### config.mk
export PLATFORM = ihp-sg13g2
export DESIGN_NAME = activity_display_scheduler
export DESIGN_NICKNAME = d
export VERILOG_FILES = /design/src/rtl/activity_display_scheduler.sv
export SDC_FILE = /design/constraint.sdc
export NUM_CORES = 1
export LEC_CHECK = 0
export BUFFER_PORTS_ARGS = -buffer_cell sg13g2_buf_2
export CELL_PAD_IN_SITES_DETAIL_PLACEMENT = 1
export CELL_PAD_IN_SITES_GLOBAL_PLACEMENT = 2
export CORE_ASPECT_RATIO = 1.25
export CORE_MARGIN = 24
export CORE_UTILIZATION = 37
export DETAILED_ROUTE_END_ITERATION = 12
export PLACE_DENSITY = 0.9
export SETUP_SLACK_MARGIN = 0.3
export SYNTH_ARGS = -nofsm -noshare
export SYNTH_HDL_FRONTEND = slang
export SYNTH_SLANG_ARGS = --single-unit
### constraint.sdc
create_clock -name clk -period 2.34 [get_ports clk]
set_clock_uncertainty 0.2 [all_clocks]
set_input_delay 0.351 -clock clk [delete_from_list [all_inputs] [get_ports clk]]
set_output_delay 0.351 -clock clk [all_outputs]
set_load 0.02 [all_outputs]
### src/rtl/activity_display_scheduler.sv
// Rotates four activity metrics through one shared BCD converter onto the display.
// Optional macro SKIP_ZERO_EN: rotation skips metrics whose value is zero.
module activity_display_scheduler #(
    parameter int TICK_CYCLES = 100000000,
    parameter int DWELL_SEC   = 2,
    parameter int TIMEOUT     = 64
) (
    input  logic        clk,
    input  logic        reset,
    input  logic [15:0] metric0,
    input  logic [15:0] metric1,
    input  logic [15:0] metric2,
    input  logic [15:0] metric3,
    input  logic        hold,
    output logic        conv_req,
    output logic [15:0] conv_bin,
    input  logic        conv_ack,
    input  logic [19:0] conv_bcd,
    output logic [19:0] disp_bcd,
    output logic [1:0]  disp_sel,
    output logic        disp_valid,
    output logic        disp_err
);

    localparam int TW = (TICK_CYCLES > 1) ? $clog2(TICK_CYCLES) : 1;
    localparam int DW = $clog2(DWELL_SEC + 2);
    localparam int OW = (TIMEOUT > 1) ? $clog2(TIMEOUT) : 1;

    typedef enum logic [1:0] {
        S_IDLE,
        S_REQ,
        S_WAIT,
        S_DWELL
    } state_t;

    state_t        r_state;
    state_t        w_state_nxt;
    logic [TW-1:0] r_tick_cnt;
    logic [DW-1:0] r_dwell_cnt;
    logic [OW-1:0] r_wait_cnt;
    logic [1:0]    r_idx;
    logic          r_conv_req;
    logic [15:0]   r_conv_bin;
    logic [19:0]   r_disp_bcd;
    logic [1:0]    r_disp_sel;
    logic          r_disp_valid;
    logic          r_disp_err;

    logic          w_tick;
    logic          w_ack;
    logic          w_timeout;
    logic          w_rotate;
    logic [DW-1:0] w_dwell_inc;
    logic [1:0]    w_next_idx;
    logic [15:0]   w_metric [4];

    assign w_metric[0] = metric0;
    assign w_metric[1] = metric1;
    assign w_metric[2] = metric2;
    assign w_metric[3] = metric3;

    assign w_tick      = (r_tick_cnt == TW'(TICK_CYCLES - 1));
    assign w_ack       = (r_state == S_WAIT) && conv_ack;
    assign w_timeout   = (r_state == S_WAIT) && !conv_ack &&
                         (r_wait_cnt == OW'(TIMEOUT - 1));
    assign w_dwell_inc = r_dwell_cnt + DW'(1);
    assign w_rotate    = (r_state == S_DWELL) && w_tick && !hold &&
                         (w_dwell_inc >= DW'(DWELL_SEC));

`ifdef SKIP_ZERO_EN
    logic [1:0] w_cand1;
    logic [1:0] w_cand2;
    logic [1:0] w_cand3;

    assign w_cand1 = r_idx + 2'd1;
    assign w_cand2 = r_idx + 2'd2;
    assign w_cand3 = r_idx + 2'd3;

    // First nonzero metric after the current one; stay put if none.
    always_comb begin
        w_next_idx = r_idx;
        if (w_metric[w_cand1] != 16'd0)
            w_next_idx = w_cand1;
        else if (w_metric[w_cand2] != 16'd0)
            w_next_idx = w_cand2;
        else if (w_metric[w_cand3] != 16'd0)
            w_next_idx = w_cand3;
    end
`else
    assign w_next_idx = r_idx + 2'd1;
`endif

    always_ff @(posedge clk or negedge reset) begin
        if (!reset)
            r_tick_cnt <= '0;
        else if (w_tick)
            r_tick_cnt <= '0;
        else
            r_tick_cnt <= r_tick_cnt + TW'(1);
    end

    always_ff @(posedge clk or negedge reset) begin
        if (!reset)
            r_state <= S_IDLE;
        else
            r_state <= w_state_nxt;
    end

    // Ticks outside DWELL are dropped, so ack/timeout win over a same-cycle tick.
    always_comb begin
        w_state_nxt = r_state;
        unique case (r_state)
            S_IDLE:  w_state_nxt = S_REQ;
            S_REQ:   w_state_nxt = S_WAIT;
            S_WAIT:  if (w_ack || w_timeout) w_state_nxt = S_DWELL;
            S_DWELL: if (w_tick) w_state_nxt = S_REQ;
            default: w_state_nxt = S_IDLE;
        endcase
    end

    always_ff @(posedge clk or negedge reset) begin
        if (!reset) begin
            r_idx        <= 2'd0;
            r_dwell_cnt  <= '0;
            r_wait_cnt   <= '0;
            r_conv_req   <= 1'b0;
            r_conv_bin   <= 16'd0;
            r_disp_bcd   <= 20'd0;
            r_disp_sel   <= 2'd0;
            r_disp_valid <= 1'b0;
            r_disp_err   <= 1'b0;
        end else begin
            unique case (r_state)
                S_IDLE: begin
                    r_idx <= 2'd0;
                end
                S_REQ: begin
                    r_conv_bin <= w_metric[r_idx];
                    r_conv_req <= 1'b1;
                    r_wait_cnt <= '0;
                end
                S_WAIT: begin
                    if (conv_ack) begin
                        r_disp_bcd   <= conv_bcd;
                        r_disp_sel   <= r_idx;
                        r_disp_valid <= 1'b1;
                        r_disp_err   <= 1'b0;
                        r_conv_req   <= 1'b0;
                    end else if (w_timeout) begin
                        r_disp_bcd   <= 20'hFFFFF;
                        r_disp_valid <= 1'b0;
                        r_disp_err   <= 1'b1;
                        r_conv_req   <= 1'b0;
                    end else begin
                        r_wait_cnt <= r_wait_cnt + OW'(1);
                    end
                end
                S_DWELL: begin
                    if (w_rotate) begin
                        r_idx       <= w_next_idx;
                        r_dwell_cnt <= '0;
                    end else if (w_tick) begin
                        // Saturate so release after a long hold rotates at once.
                        if (w_dwell_inc > DW'(DWELL_SEC))
                            r_dwell_cnt <= DW'(DWELL_SEC);
                        else
                            r_dwell_cnt <= w_dwell_inc;
                    end
                end
                default: ;
            endcase
        end
    end

    assign conv_req   = r_conv_req;
    assign conv_bin   = r_conv_bin;
    assign disp_bcd   = r_disp_bcd;
    assign disp_sel   = r_disp_sel;
    assign disp_valid = r_disp_valid;
    assign disp_err   = r_disp_err;

endmodule

### Word level (Yosys, flattened, before mapping)

Cells that the tools add are included.

* register bits: 80
* input bits: 88
* output and inout bits: 41
* logic and storage cells: 74

* $add $sub $neg: 4
* magnitude comparators: 3
* equal/unequal tests: 11
* mux-type cells: 23
* bitwise operators: 1
* reduce and logical (&&, ||, !) cells: 21

Operator list (number)
* two-way mux 20 bit: 2
* binary-select mux 16 bit (select 2 bit): 1
* two-way mux 16 bit: 2
* adder 27 x 1 -> 27 bit (second input constant): 1
* == test 27 bit (second input constant): 1
* two-way mux 27 bit: 1
* two-way mux 2 bit: 6
* two-way mux 6 bit: 2
* one-hot mux 6 bit (2 select lines): 1
* AND reduction 2 bit: 6
* != test 2 bit (second input constant): 4
* one-hot mux 2 bit (4 select lines): 1
* nonzero test 2 bit: 4
* adder 6 x 1 -> 6 bit (second input constant): 1
* == test 6 bit (second input constant): 1
* logical AND 1 bit: 6
* two-way mux 1 bit: 5
* adder 2 x 1 -> 2 bit (second input constant): 2
* == test 2 bit (second input constant): 2
* one-hot mux 2 bit (2 select lines): 1
* greater-or-equal comparator 3 bit (second input constant): 1
* != test 3 bit (second input constant): 1
* inverter 2 -> 3 bit: 1
* AND reduction 3 bit: 1
* 8 further kinds: 9

### Longest topological paths before layout

Gate-level depths: netlist of run 1.

* depth after elaboration: 6
* gate-level depth with buffers: 7
* gate-level depth less buffers: 5

### Worst setup path before layout of run 1

Ideal clock, no wire load.

* path kind: reg-to-reg
* from: reg r_tick_cnt[0]
* to: reg r_dwell_cnt[1]
* library setup time: 117 ps
* data arrival time: 1195 ps
* data required time: 2023 ps
* slack: 828 ps
* cell stages (with the launch flop): 6
* buffers on the path: 0
* clock period less this slack: 1512 ps
* cells stage by stage: dfrbpq_1 > nand4_1 > or2_1 > nor4_2 > and4_1 > a21o_1

* longest elaborated chain between the ends: 6
* elaborated cells on any way between the ends: 7
* classes of those cells: eq/ne (1); mux (1); reduce/logical (5)

RTL lines
* from (decl): RTL line 38 `logic [TW-1:0] r_tick_cnt;`
* from (signal assigned): RTL line 99 `r_tick_cnt <= r_tick_cnt + TW'(1);`
* == test 27 bit *: RTL line 62 `assign w_tick = (r_tick_cnt == TW'(TICK_CYCLES - 1));`
* logical AND 1 bit (3 in series): RTL line 67 `assign w_rotate = (r_state == S_DWELL) && w_tick && !hold &&`
* nonzero test 2 bit (no source line)
* AND reduction 2 bit (no source line)
* to (signal assigned): RTL line 165 `r_dwell_cnt <= DW'(DWELL_SEC);`
* to (signal assigned): RTL line 167 `r_dwell_cnt <= w_dwell_inc;`
* to (decl): RTL line 39 `logic [DW-1:0] r_dwell_cnt;`

Mark *: on every way between the ends. The rest lies on a longest branch, timed or not.
A chain may end at the register's enable or synchronous reset.

### Worst setup path after layout of run 1

* from: reg r_tick_cnt[1]
* to: reg r_dwell_cnt[1]

Same word-level chain as after synthesis.

==> flow_summary_export.csv, run 1 <==
group,metric,value,unit
route,routed_wl,16.35,mm
route,highest_layer,"Metal4",
route,dr.pass1.iters,4,
route,metal4_length,162,um
cells_and_area,fin_nets,599,
route,vias_per_cell,5.974,
clock_tree,cts_root_buf,"buf_8",
placement,io_buffer_count,128,
clock_tree,clk_pin_slew_worst_paths,30,ps
worst_setup_path,cp_num_cells,6,
cells_and_area,multiInputGateArea,2783,sq um
die,start_util,38.65,%
die,num_io_pins,129,
route,wl_metal3,7.109,mm
worst_hold_path,hold_depth,3,
cells_and_area,stdcell_area,8996,sq um
die,dieArea,34420,sq um
global_route,grt_pass1_wl,24.74,mm
route,antenna_left,0,
worst_setup_path,cp_max_fo,7,
yosys,synth_warnings,1,
cells_and_area,drive_above_1_share,29.27,%
clock_tree,cts_resized,0,
route,wl_per_cell,32.12,um
route,drc,0,
clock_tree,cts-htree-levels,4,
worst_setup_path,worst_setup_path_start_kind,"flop",
worst_setup_path,worstPathArrival,1790,ps
yosys,synth_nets,437,
die,die_h,201.5,um
worst_setup_path,reg2regPathDepth,6,
global_route,grt_pass1_vias,3349,
cells_and_area,area_growth,28.98,%
sta,holdWs,36.47,ps
clock_tree,cts.sinks,80,
clock_tree,cts_tree,"done",
clock_tree,clock_latency,290,ps
sta,hold_viol_final,0,
worst_setup_path,r2r_start,"r_tick_cnt[1]",
run_status,failed_checks,"fanout limit",
sta,tns,0,ps
placement,hpwl,13.32,mm
sta,rsz0062_at_grt,"no",
cells_and_area,fillers,1169,
worst_setup_path,required,2320,ps
clock_tree,holdBufCountCts,0,
pwr,peakVddDrop,5.026,mV
clock_tree,clockBufferDepth,2,
route,drtIter0Drc,149,
worst_setup_path,cp-end-kind,"flop",
pwr,pwr_density_cell,393.7,nW/um^2
die,rows,39,
sta,drv_slew,0,
die,die_w,170.8,um
yosys,synthDistinctLibCells,27,
sta,max_freq,0.5514,GHz
sta,finalWorstPathRequiredPeriod,1814,ps
cells_and_area,diodes,0,
worst_setup_path,cp.buffers_inverters,1,
global_route,grt_max_degree,17,
sta,fin_crit_sh,77.50,%
cells_and_area,final_core_util,49.85,%
sta,worstMarginPinSlew,426.8,ps
job,drv_cap,0,
placement,placed_area,8246,sq um
yosys,synthCells,349,
worst_setup_path,slowest_stage,"nand4_1",
yosys,ys_seq_area_share,56.19,%
run_status,status,"finished, violations left",
route,vias,3041,
clock_tree,cts_buffers,17,
sta,slew_headroom,82.98,%
yosys,yosys_register_bits,80,
global_route,overflow,0,
pwr,p_leak,582.7,nW
worst_setup_path,cp_cell_sequence,"nand4_1 > or2_1 > nor4_2 > buf_1 > and4_1 > a21o_1",
global_route,antenna_found_initial,0,
worst_hold_path,min_from,"conv_bcd[19]",
worst_setup_path,slowest_delay,300,ps
placement,place.gp.congestion,0.5783,
sta,setup_viol,0,
global_route,grt_usage,6.609,%
worst_hold_path,worstHoldPathType,"input pin to flop",
worst_setup_path,cp_top_family,"simple AND/OR/NAND/NOR gates",
die,core,18040,sq um
route,wl_metal2,9.076,mm
worst_setup_path,worstSetupPathType,"flop to flop",
clock_tree,cts_setup_buffers,0,
yosys,synth_area,6975,sq um
worst_setup_path,crit_start,"r_tick_cnt[1]",
die,tap_cells,0,
yosys,synth_area_per_cell,19.98,sq um
sta,drv_fanout,1,
cells_and_area,seqCellArea,3919,sq um
-- worst reg2reg max path, stage by stage (launching register included) --
cell and delay, ps:
dfrbpq_1 220, nand4_1 300, or2_1 220, nor4_2 290, buf_1 210, and4_1 190
a21o_1 70
-- registers in the layout, indices dropped and copies added, names as in the netlist --
name and cells:
conv_req 1, r_idx 2, disp_sel 2, conv_bin 16
r_wait_cnt 6, r_tick_cnt 27, disp_err 1, r_dwell_cnt 2
disp_bcd 20, disp_valid 1, r_state 2
-- Yosys cell counts --
master	n	area, sq um
dfrbpq_1	80	3919
nor2_1	45	326.6
inv_1	31	168.7
a21oi_1	28	254.0
nand2_1	23	166.9
mux2_1	18	326.6
mux4_1	16	609.6
buf_1	13	94.35
xor2_1	13	188.7
nand4_1	12	130.6
xnor2_1	12	174.2
o21ai_1	9	81.65
nand3_1	8	72.58
and2_1	7	63.50
nor3_1	5	45.36
a21o_1	4	50.80
a22oi_1	4	43.39
and4_1	4	58.06
nand2b_1	4	36.29
nor2b_1	3	27.22
nor4_1	3	32.66
nor4_2	2	43.55
a221oi_1	1	14.52
and3_1	1	12.70
buf_2	1	9.072
or2_1	1	9.072
or4_1	1	14.52
-- area by class of cell --
class	instances	share of cell area [%]
multi-input cells	224	30.94
clock buffers	17	8.330
flip-flops and latches	80	43.57
repair buffers	157	15.29
inverters	31	1.876
-- layer usage --
layer / vias to the layer above / global-route usage [%]
Metal5: - / 0
Metal4: 0 / 0
Metal3: 27 / 10.03
Metal2: 1400 / 17.20
Metal1: 1614 / -
-- cell families after synthesis --
kind of cell / synth area share (%)
AO/OA/AOI/OAI: 6.372
AND/OR/NAND/NOR: 14.91
multiplexers: 13.42
XOR/XNOR: 5.203
buffers and inverters: 3.902
flip-flops: 56.19
-- power breakdown --
part           switching [mW]  internal [mW]
sequential             0.0224           1.87
combinational           0.105          0.101
clock                   0.420           1.02
-- placed cells by master (no fill, tap or decap), types with 4 or more instances in the layout --
master / count
buf_2: 130
dfrbpq_1: 80
nor2_1: 45
inv_1: 31
a21oi_1: 28
buf_1: 27
nand2_1: 23
mux2_1: 18
mux4_1: 16
buf_16: 16
xor2_1: 13
nand4_1: 12
xnor2_1: 12
o21ai_1: 9
nand3_1: 8
and2_1: 7
nor3_1: 5
and4_1: 4
nand2b_1: 4
a21o_1: 4
a22oi_1: 4
-- per-stage QoR --
step                      cells  worst slack (ps)  power (mW)
after floorplan             349             827.9       1.982
after global routing        509             377.9       3.641
after detailed placement    492             537.4       2.119
after global placement      492             641.1       2.111
final                       509             526.4       3.542
after CTS                   509             535.7       3.575
-- final timing paths --
check                            endpoint  slack [ps]
min in group asynchronous    conv_bin[14]         120
hold reg to reg               disp_bcd[5]          80
max in group asynchronous    disp_bcd[17]        1260
hold / removal               disp_bcd[19]          40
setup reg to reg           r_dwell_cnt[1]         530
setup / recovery           r_dwell_cnt[1]         530
(Power assumes the default switching activity.)
==> run 2, diff against run 1 <==
CORE_UTILIZATION = 31   (was 37)
PLACE_DENSITY = 0.81   (was 0.9)
clock period = 1.6 ns   (was 2.34 ns; I/O delays follow)
==> run 2 against run 1 <==
Compared with the run above:
- the flow still finishes with violations (fanout limit)
- highest routed layer unchanged
- sequential power grew 46%
- critical path type unchanged
- largest power group unchanged
- sequential share of layout area shrank 4.9 points
- via count rose by 12%
- worst setup slack got worse by 400 ps
==> flow_summary_export.csv, run 2 (synthesized netlist as in run 1, its figures left out) <==
group,metric,value,unit
die,die_w,182.2,um
placement,place.gp.congestion,0.5856,
worst_setup_path,r2r-end,"r_tick_cnt[25]",
worst_setup_path,r2r_start,"r_tick_cnt[3]",
worst_setup_path,cp_cell_sequence,"nand4_1 > buf_2 > nor4_2 > buf_4 > nand4_1 > nor2_1 > xor2_1",
cells_and_area,top_register,"r_tick_cnt",
cells_and_area,area_growth,46.41,%
worst_setup_path,slowest_delay,190,ps
route,antenna_left,0,
clock_tree,clockBufferDepth,2,
cells_and_area,fin_nets,684,
clock_tree,cts_tree,"done",
run_status,failed_checks,"fanout limit",
cells_and_area,mostFrequentLayoutCell,"buf_2",
sta,max_freq,0.6781,GHz
worst_setup_path,worst_setup_path_start_kind,"flop",
worst_setup_path,cp-end-kind,"flop",
clock_tree,clk_pin_slew_worst_paths,30,ps
run_status,status,"finished, violations left",
sta,tns,0,ps
die,core,21770,sq um
global_route,grt_pass1_wl,26.96,mm
route,drtIter0Drc,133,
worst_setup_path,worstPathArrival,1450,ps
pwr,peakVddDrop,5.822,mV
worst_setup_path,worstSetupPathType,"flop to flop",
clock_tree,clock_latency,300,ps
sta,rsz0062_at_grt,"yes",
cells_and_area,layout_common_cells,"buf_2 (144), buf_1 (79), dfrbpq_1 (63)",
worst_hold_path,min_from,"r_tick_cnt[25]",
placement,hpwl,13.83,mm
route,vias_per_cell,5.601,
cells_and_area,drive_above_1_share,34.32,%
worst_hold_path,hold_depth,1,
worst_setup_path,cp_max_fo,8,
global_route,overflow,0,
global_route,grt_pass1_vias,3602,
sta,worstMarginPinSlew,302.5,ps
clock_tree,cts_root_buf,"buf_8",
pwr,p_leak,741.8,nW
route,vias,3411,
clock_tree,cts.sinks,80,
global_route,grt_max_degree,17,
route,dr.pass1.iters,4,
die,rows,43,
cells_and_area,final_core_util,46.91,%
pwr,pwr_density_cell,528.0,nW/um^2
die,dieArea,39290,sq um
sta,finalWorstPathRequiredPeriod,1475,ps
route,drc,0,
die,die_h,215.7,um
worst_setup_path,required,1580,ps
worst_hold_path,min_to,"r_tick_cnt[25]",
clock_tree,cts-htree-levels,4,
route,routed_wl,18.51,mm
sta,setup_viol,0,
global_route,grt_usage,6.259,%
cells_and_area,fillers,1458,
sta,hold_viol_final,0,
route,wl_per_cell,30.39,um
placement,io_buffer_count,128,
job,drv_cap,0,
die,start_util,32.04,%
sta,drv_fanout,1,
sta,slew_headroom,87.94,%
worst_setup_path,slowest_stage,"dfrbpq_2",
die,tap_cells,0,
sta,fin_crit_sh,92.17,%
clock_tree,cts_buffers,17,
cells_and_area,diodes,0,
worst_setup_path,reg2regPathDepth,7,
global_route,antenna_found_initial,0,
worst_hold_path,worstHoldPathType,"flop to flop",
cells_and_area,largest_reg_flops,27,
die,num_io_pins,129,
worst_setup_path,reg2reg_slack,130,ps
sta,drv_slew,0,
worst_setup_path,timing.critical_path.mode_cell,"nand4_1",
[run 2: worst max path at each step]
stage	start	endpoint
after floorplan	r_tick_cnt[3]	r_tick_cnt[16]
after global placement	r_tick_cnt[4]	r_tick_cnt[26]
after detailed placement	r_tick_cnt[6]	r_tick_cnt[21]
after CTS	r_tick_cnt[0]	r_tick_cnt[25]
after global routing	r_tick_cnt[11]	r_dwell_cnt[0]
final	r_tick_cnt[3]	r_tick_cnt[25]
[run 2: where the power goes]
part	internal (mW)	switching, mW	total (mW)
sequential	2.74	0.0307	2.77
clock	1.60	0.665	2.26
combinational	0.183	0.169	0.352
total	4.53	0.864	5.39
[run 2: layer usage]
layer   vias up  routed length (um)  global-route usage, %  share of wire, %
Metal2     1602               10910                  17.15                59
Metal3       17                7498                  8.929                41
Metal1     1792                   -                      -                 -
Metal5        -                   0                      0                 0
Metal4        0                  98                      0              0.53
[run 2: timing repair]
item                                    in CTS  in global routing
endpoints found under the setup margin      59                 68
endpoints found under the hold margin       22                  0
pin swaps                                   20                 13
setup buffers                               21                 29
cloned                                       0                  0
hold buffers                                22                  0
gates resized for setup                     24                 28
[run 2: through the flow]
stage               power [mW]  worst slack, ps  hold WS [ps]  instance area (sq um)  instances
detailed placement       3.103            42.24         69.98                   8402        505
CTS                      5.419            145.7         72.14                   9876        580
global placement         3.093            76.04         63.65                   8402        505
global route             5.546            37.72         67.46                  10210        609
finish                   5.391            125.2         86.04                  10210        609
floorplan                2.900            138.9         51.11                   6987        349
[run 2: layout make-up]
type                       instances  area [sq um]  share of cell area [%]
sequential                        80          3950                   38.68
multi-input combinational        224          2865                   28.06
timing repair buffer             242          2368                   23.19
clock buffer                      32         858.2                   8.404
inverter                          31         170.6                   1.670
[run 2: worst max-delay path: cells and delay by family (launching register included)]
kind	cells	cell delay, ps
simple gates	4	570
xor+xnor	1	110
flops	1	190
buf+inv	2	290
==> run 3, diff against run 2 <==
CORE_UTILIZATION = 35   (was 31)
PLACE_DENSITY = 0.86   (was 0.81)
SLEW_MARGIN = 20   (was unset)
clock period = 1.36 ns   (was 1.6 ns; I/O delays follow)
==> run 3 against run 2 <==
Compared with the run above:
- the flow finishes with violations (fanout limit, setup timing)
- cell area increased by 4.9%
- maximum frequency down 0.48%
- wire length up 6.1%
- largest power group unchanged
- largest cell class unchanged
- via count grew 2.6%
==> flow_summary_export.csv, run 3 (synthesized netlist as in run 1, its figures left out) <==
group,metric,value,unit
worst_setup_path,r2r-end,"r_state[1]",
placement,placed_area,8687,sq um
pwr,pwr_density_cell,595.3,nW/um^2
cells_and_area,largest_reg_flops,27,
worst_hold_path,worstHoldPathType,"input pin to flop",
worst_hold_path,hold_depth,4,
worst_hold_path,min_from,"conv_ack",
job,drv_cap,0,
clock_tree,cts_root_buf,"buf_8",
die,tap_cells,0,
route,dr.pass1.iters,4,
cells_and_area,diodes,0,
die,start_util,35.65,%
placement,io_buffer_count,128,
sta,drv_fanout,1,
route,drtIter0Drc,138,
die,die_h,205.8,um
route,routed_wl,19.63,mm
cells_and_area,seqCellArea,3948,sq um
cells_and_area,top_register,"r_tick_cnt",
sta,holdWs,14.37,ps
sta,max_freq,0.6748,GHz
sta,setup_viol,19,
sta,fin_crit_sh,109.0,%
worst_setup_path,worstPathArrival,1450,ps
sta,slew_headroom,91.19,%
die,die_w,174.3,um
pwr,total_power,6.375,mW
sta,hold_viol_final,0,
sta,worstMarginPinSlew,220.9,ps
cells_and_area,mostFrequentLayoutCell,"buf_2",
route,metal4_length,304,um
placement,hpwl,13.87,mm
global_route,grt_usage,7.243,%
clock_tree,cts_tree,"done",
die,num_io_pins,129,
pwr,peakVddDrop,18.01,mV
global_route,grt_pass1_wl,28.93,mm
worst_setup_path,reg2regPathDepth,8,
route,drc,0,
clock_tree,cts_buffers,17,
die,rows,41,
worst_hold_path,min_to,"r_wait_cnt[0]",
route,wl_metal2,11.55,mm
worst_setup_path,reg2reg_slack,-120,ps
route,antenna_left,0,
route,wl_metal3,7.769,mm
sta,drv_slew,0,
worst_setup_path,r2r_start,"r_tick_cnt[0]",
placement,place.gp.congestion,0.5854,
global_route,grt_pass1_vias,3882,
cells_and_area,stdcell_area,10710,sq um
worst_setup_path,cp_max_fo,8,
global_route,overflow,0,
sta,rsz0062_at_grt,"yes",
cells_and_area,fin_nets,698,
cells_and_area,drive_above_1_share,41.41,%
pwr,p_leak,584.0,nW
worst_setup_path,worst_setup_path_start_kind,"flop",
global_route,antenna_found_initial,0,
sta,finalWorstPathRequiredPeriod,1482,ps
clock_tree,clk_pin_slew_worst_paths,30,ps
worst_setup_path,worstSetupPathType,"flop to flop",
cells_and_area,multiInputGateArea,3025,sq um
cells_and_area,fillers,1233,
clock_tree,cts.sinks,80,
run_status,failed_checks,"fanout limit, setup timing",
placement,post-place-ws,-90.01,ps
sta,tns,-1583,ps
sta,setup_ws,-121.9,ps
clock_tree,clockBufferDepth,2,
die,dieArea,35870,sq um
clock_tree,clock_latency,290,ps
global_route,grt_max_degree,17,
worst_setup_path,cp-end-kind,"flop",
cells_and_area,instances_no_fill,623,
cells_and_area,area_growth,53.54,%
worst_setup_path,required,1330,ps
route,vias,3498,
die,core,19560,sq um
cells_and_area,final_core_util,54.73,%
placement,dpl.cell_count,537,
cells_and_area,layout_common_cells,"buf_2 (149), buf_1 (76), dfrbpq_1 (64)",
clock_tree,cts-htree-levels,4,
route,wl_per_cell,31.51,um
route,vias_per_cell,5.615,
run_status,status,"finished, violations left",
-- run 3: cell count changes in the layout (fill, tap and decap cells not counted), moves of 3 or more --
cell,delta
buf_1,-3
nand2_2,+3
nor2_1,-7
nand2_1,-3
a21oi_2,+19
nor2_2,+7
a21oi_1,-19
buf_2,+5
buf_8,+8
-- run 3: metal layers --
metal | vias up | share of wire [%] | track usage (%)
Metal1 | 1825 | - | -
Metal2 | 1634 | 59 | 19.71
Metal3 | 39 | 40 | 10.23
Metal4 | 0 | 1.5 | 0.2002
Metal5 | - | 0 | 0
-- run 3: worst max-delay path by stage --
stage | from | end | slack [ps] | depth (start not counted)
floorplan | r_tick_cnt[3] | r_tick_cnt[16] | -100 | 5
global placement | r_tick_cnt[11] | r_dwell_cnt[1] | -4 | 6
detailed placement | r_tick_cnt[4] | r_tick_cnt[15] | -90 | 7
CTS | r_tick_cnt[5] | r_idx[0] | -50 | 7
global route | r_tick_cnt[2] | r_dwell_cnt[1] | -200 | 7
finish | r_tick_cnt[0] | r_state[1] | -120 | 8
-- run 3: report_power, final --
part	internal, mW	switching [mW]
combinational	0.245	0.209
clock	1.88	0.771
sequential	3.23	0.0373
total	5.36	1.02
-- run 3: what timing repair did --
| item | CTS | global route |
|---|---|---|
| hold endpoints to repair | 25 | 0 |
| pin swaps | 35 | 21 |
| setup buffers | 23 | 8 |
| setup endpoints to repair | 74 | 73 |
| resized for setup | 63 | 37 |
| hold buffers | 23 | 0 |
-- run 3: final cells by class --
cell class / count / area share, %
Clock buffer: 32 / 8.014
Inverter: 31 / 1.644
Multi-Input combinational cell: 224 / 28.24
Sequential cell: 80 / 36.87
Timing Repair Buffer: 256 / 25.23
-- run 3: worst max-delay path, stage by stage (launching register included) --
cell	delay, ps
dfrbpq_2	190
nand4_1	150
buf_4	130
or2_1	140
nor4_2	140
buf_4	170
buf_1	100
buf_8	90
a21oi_1	50
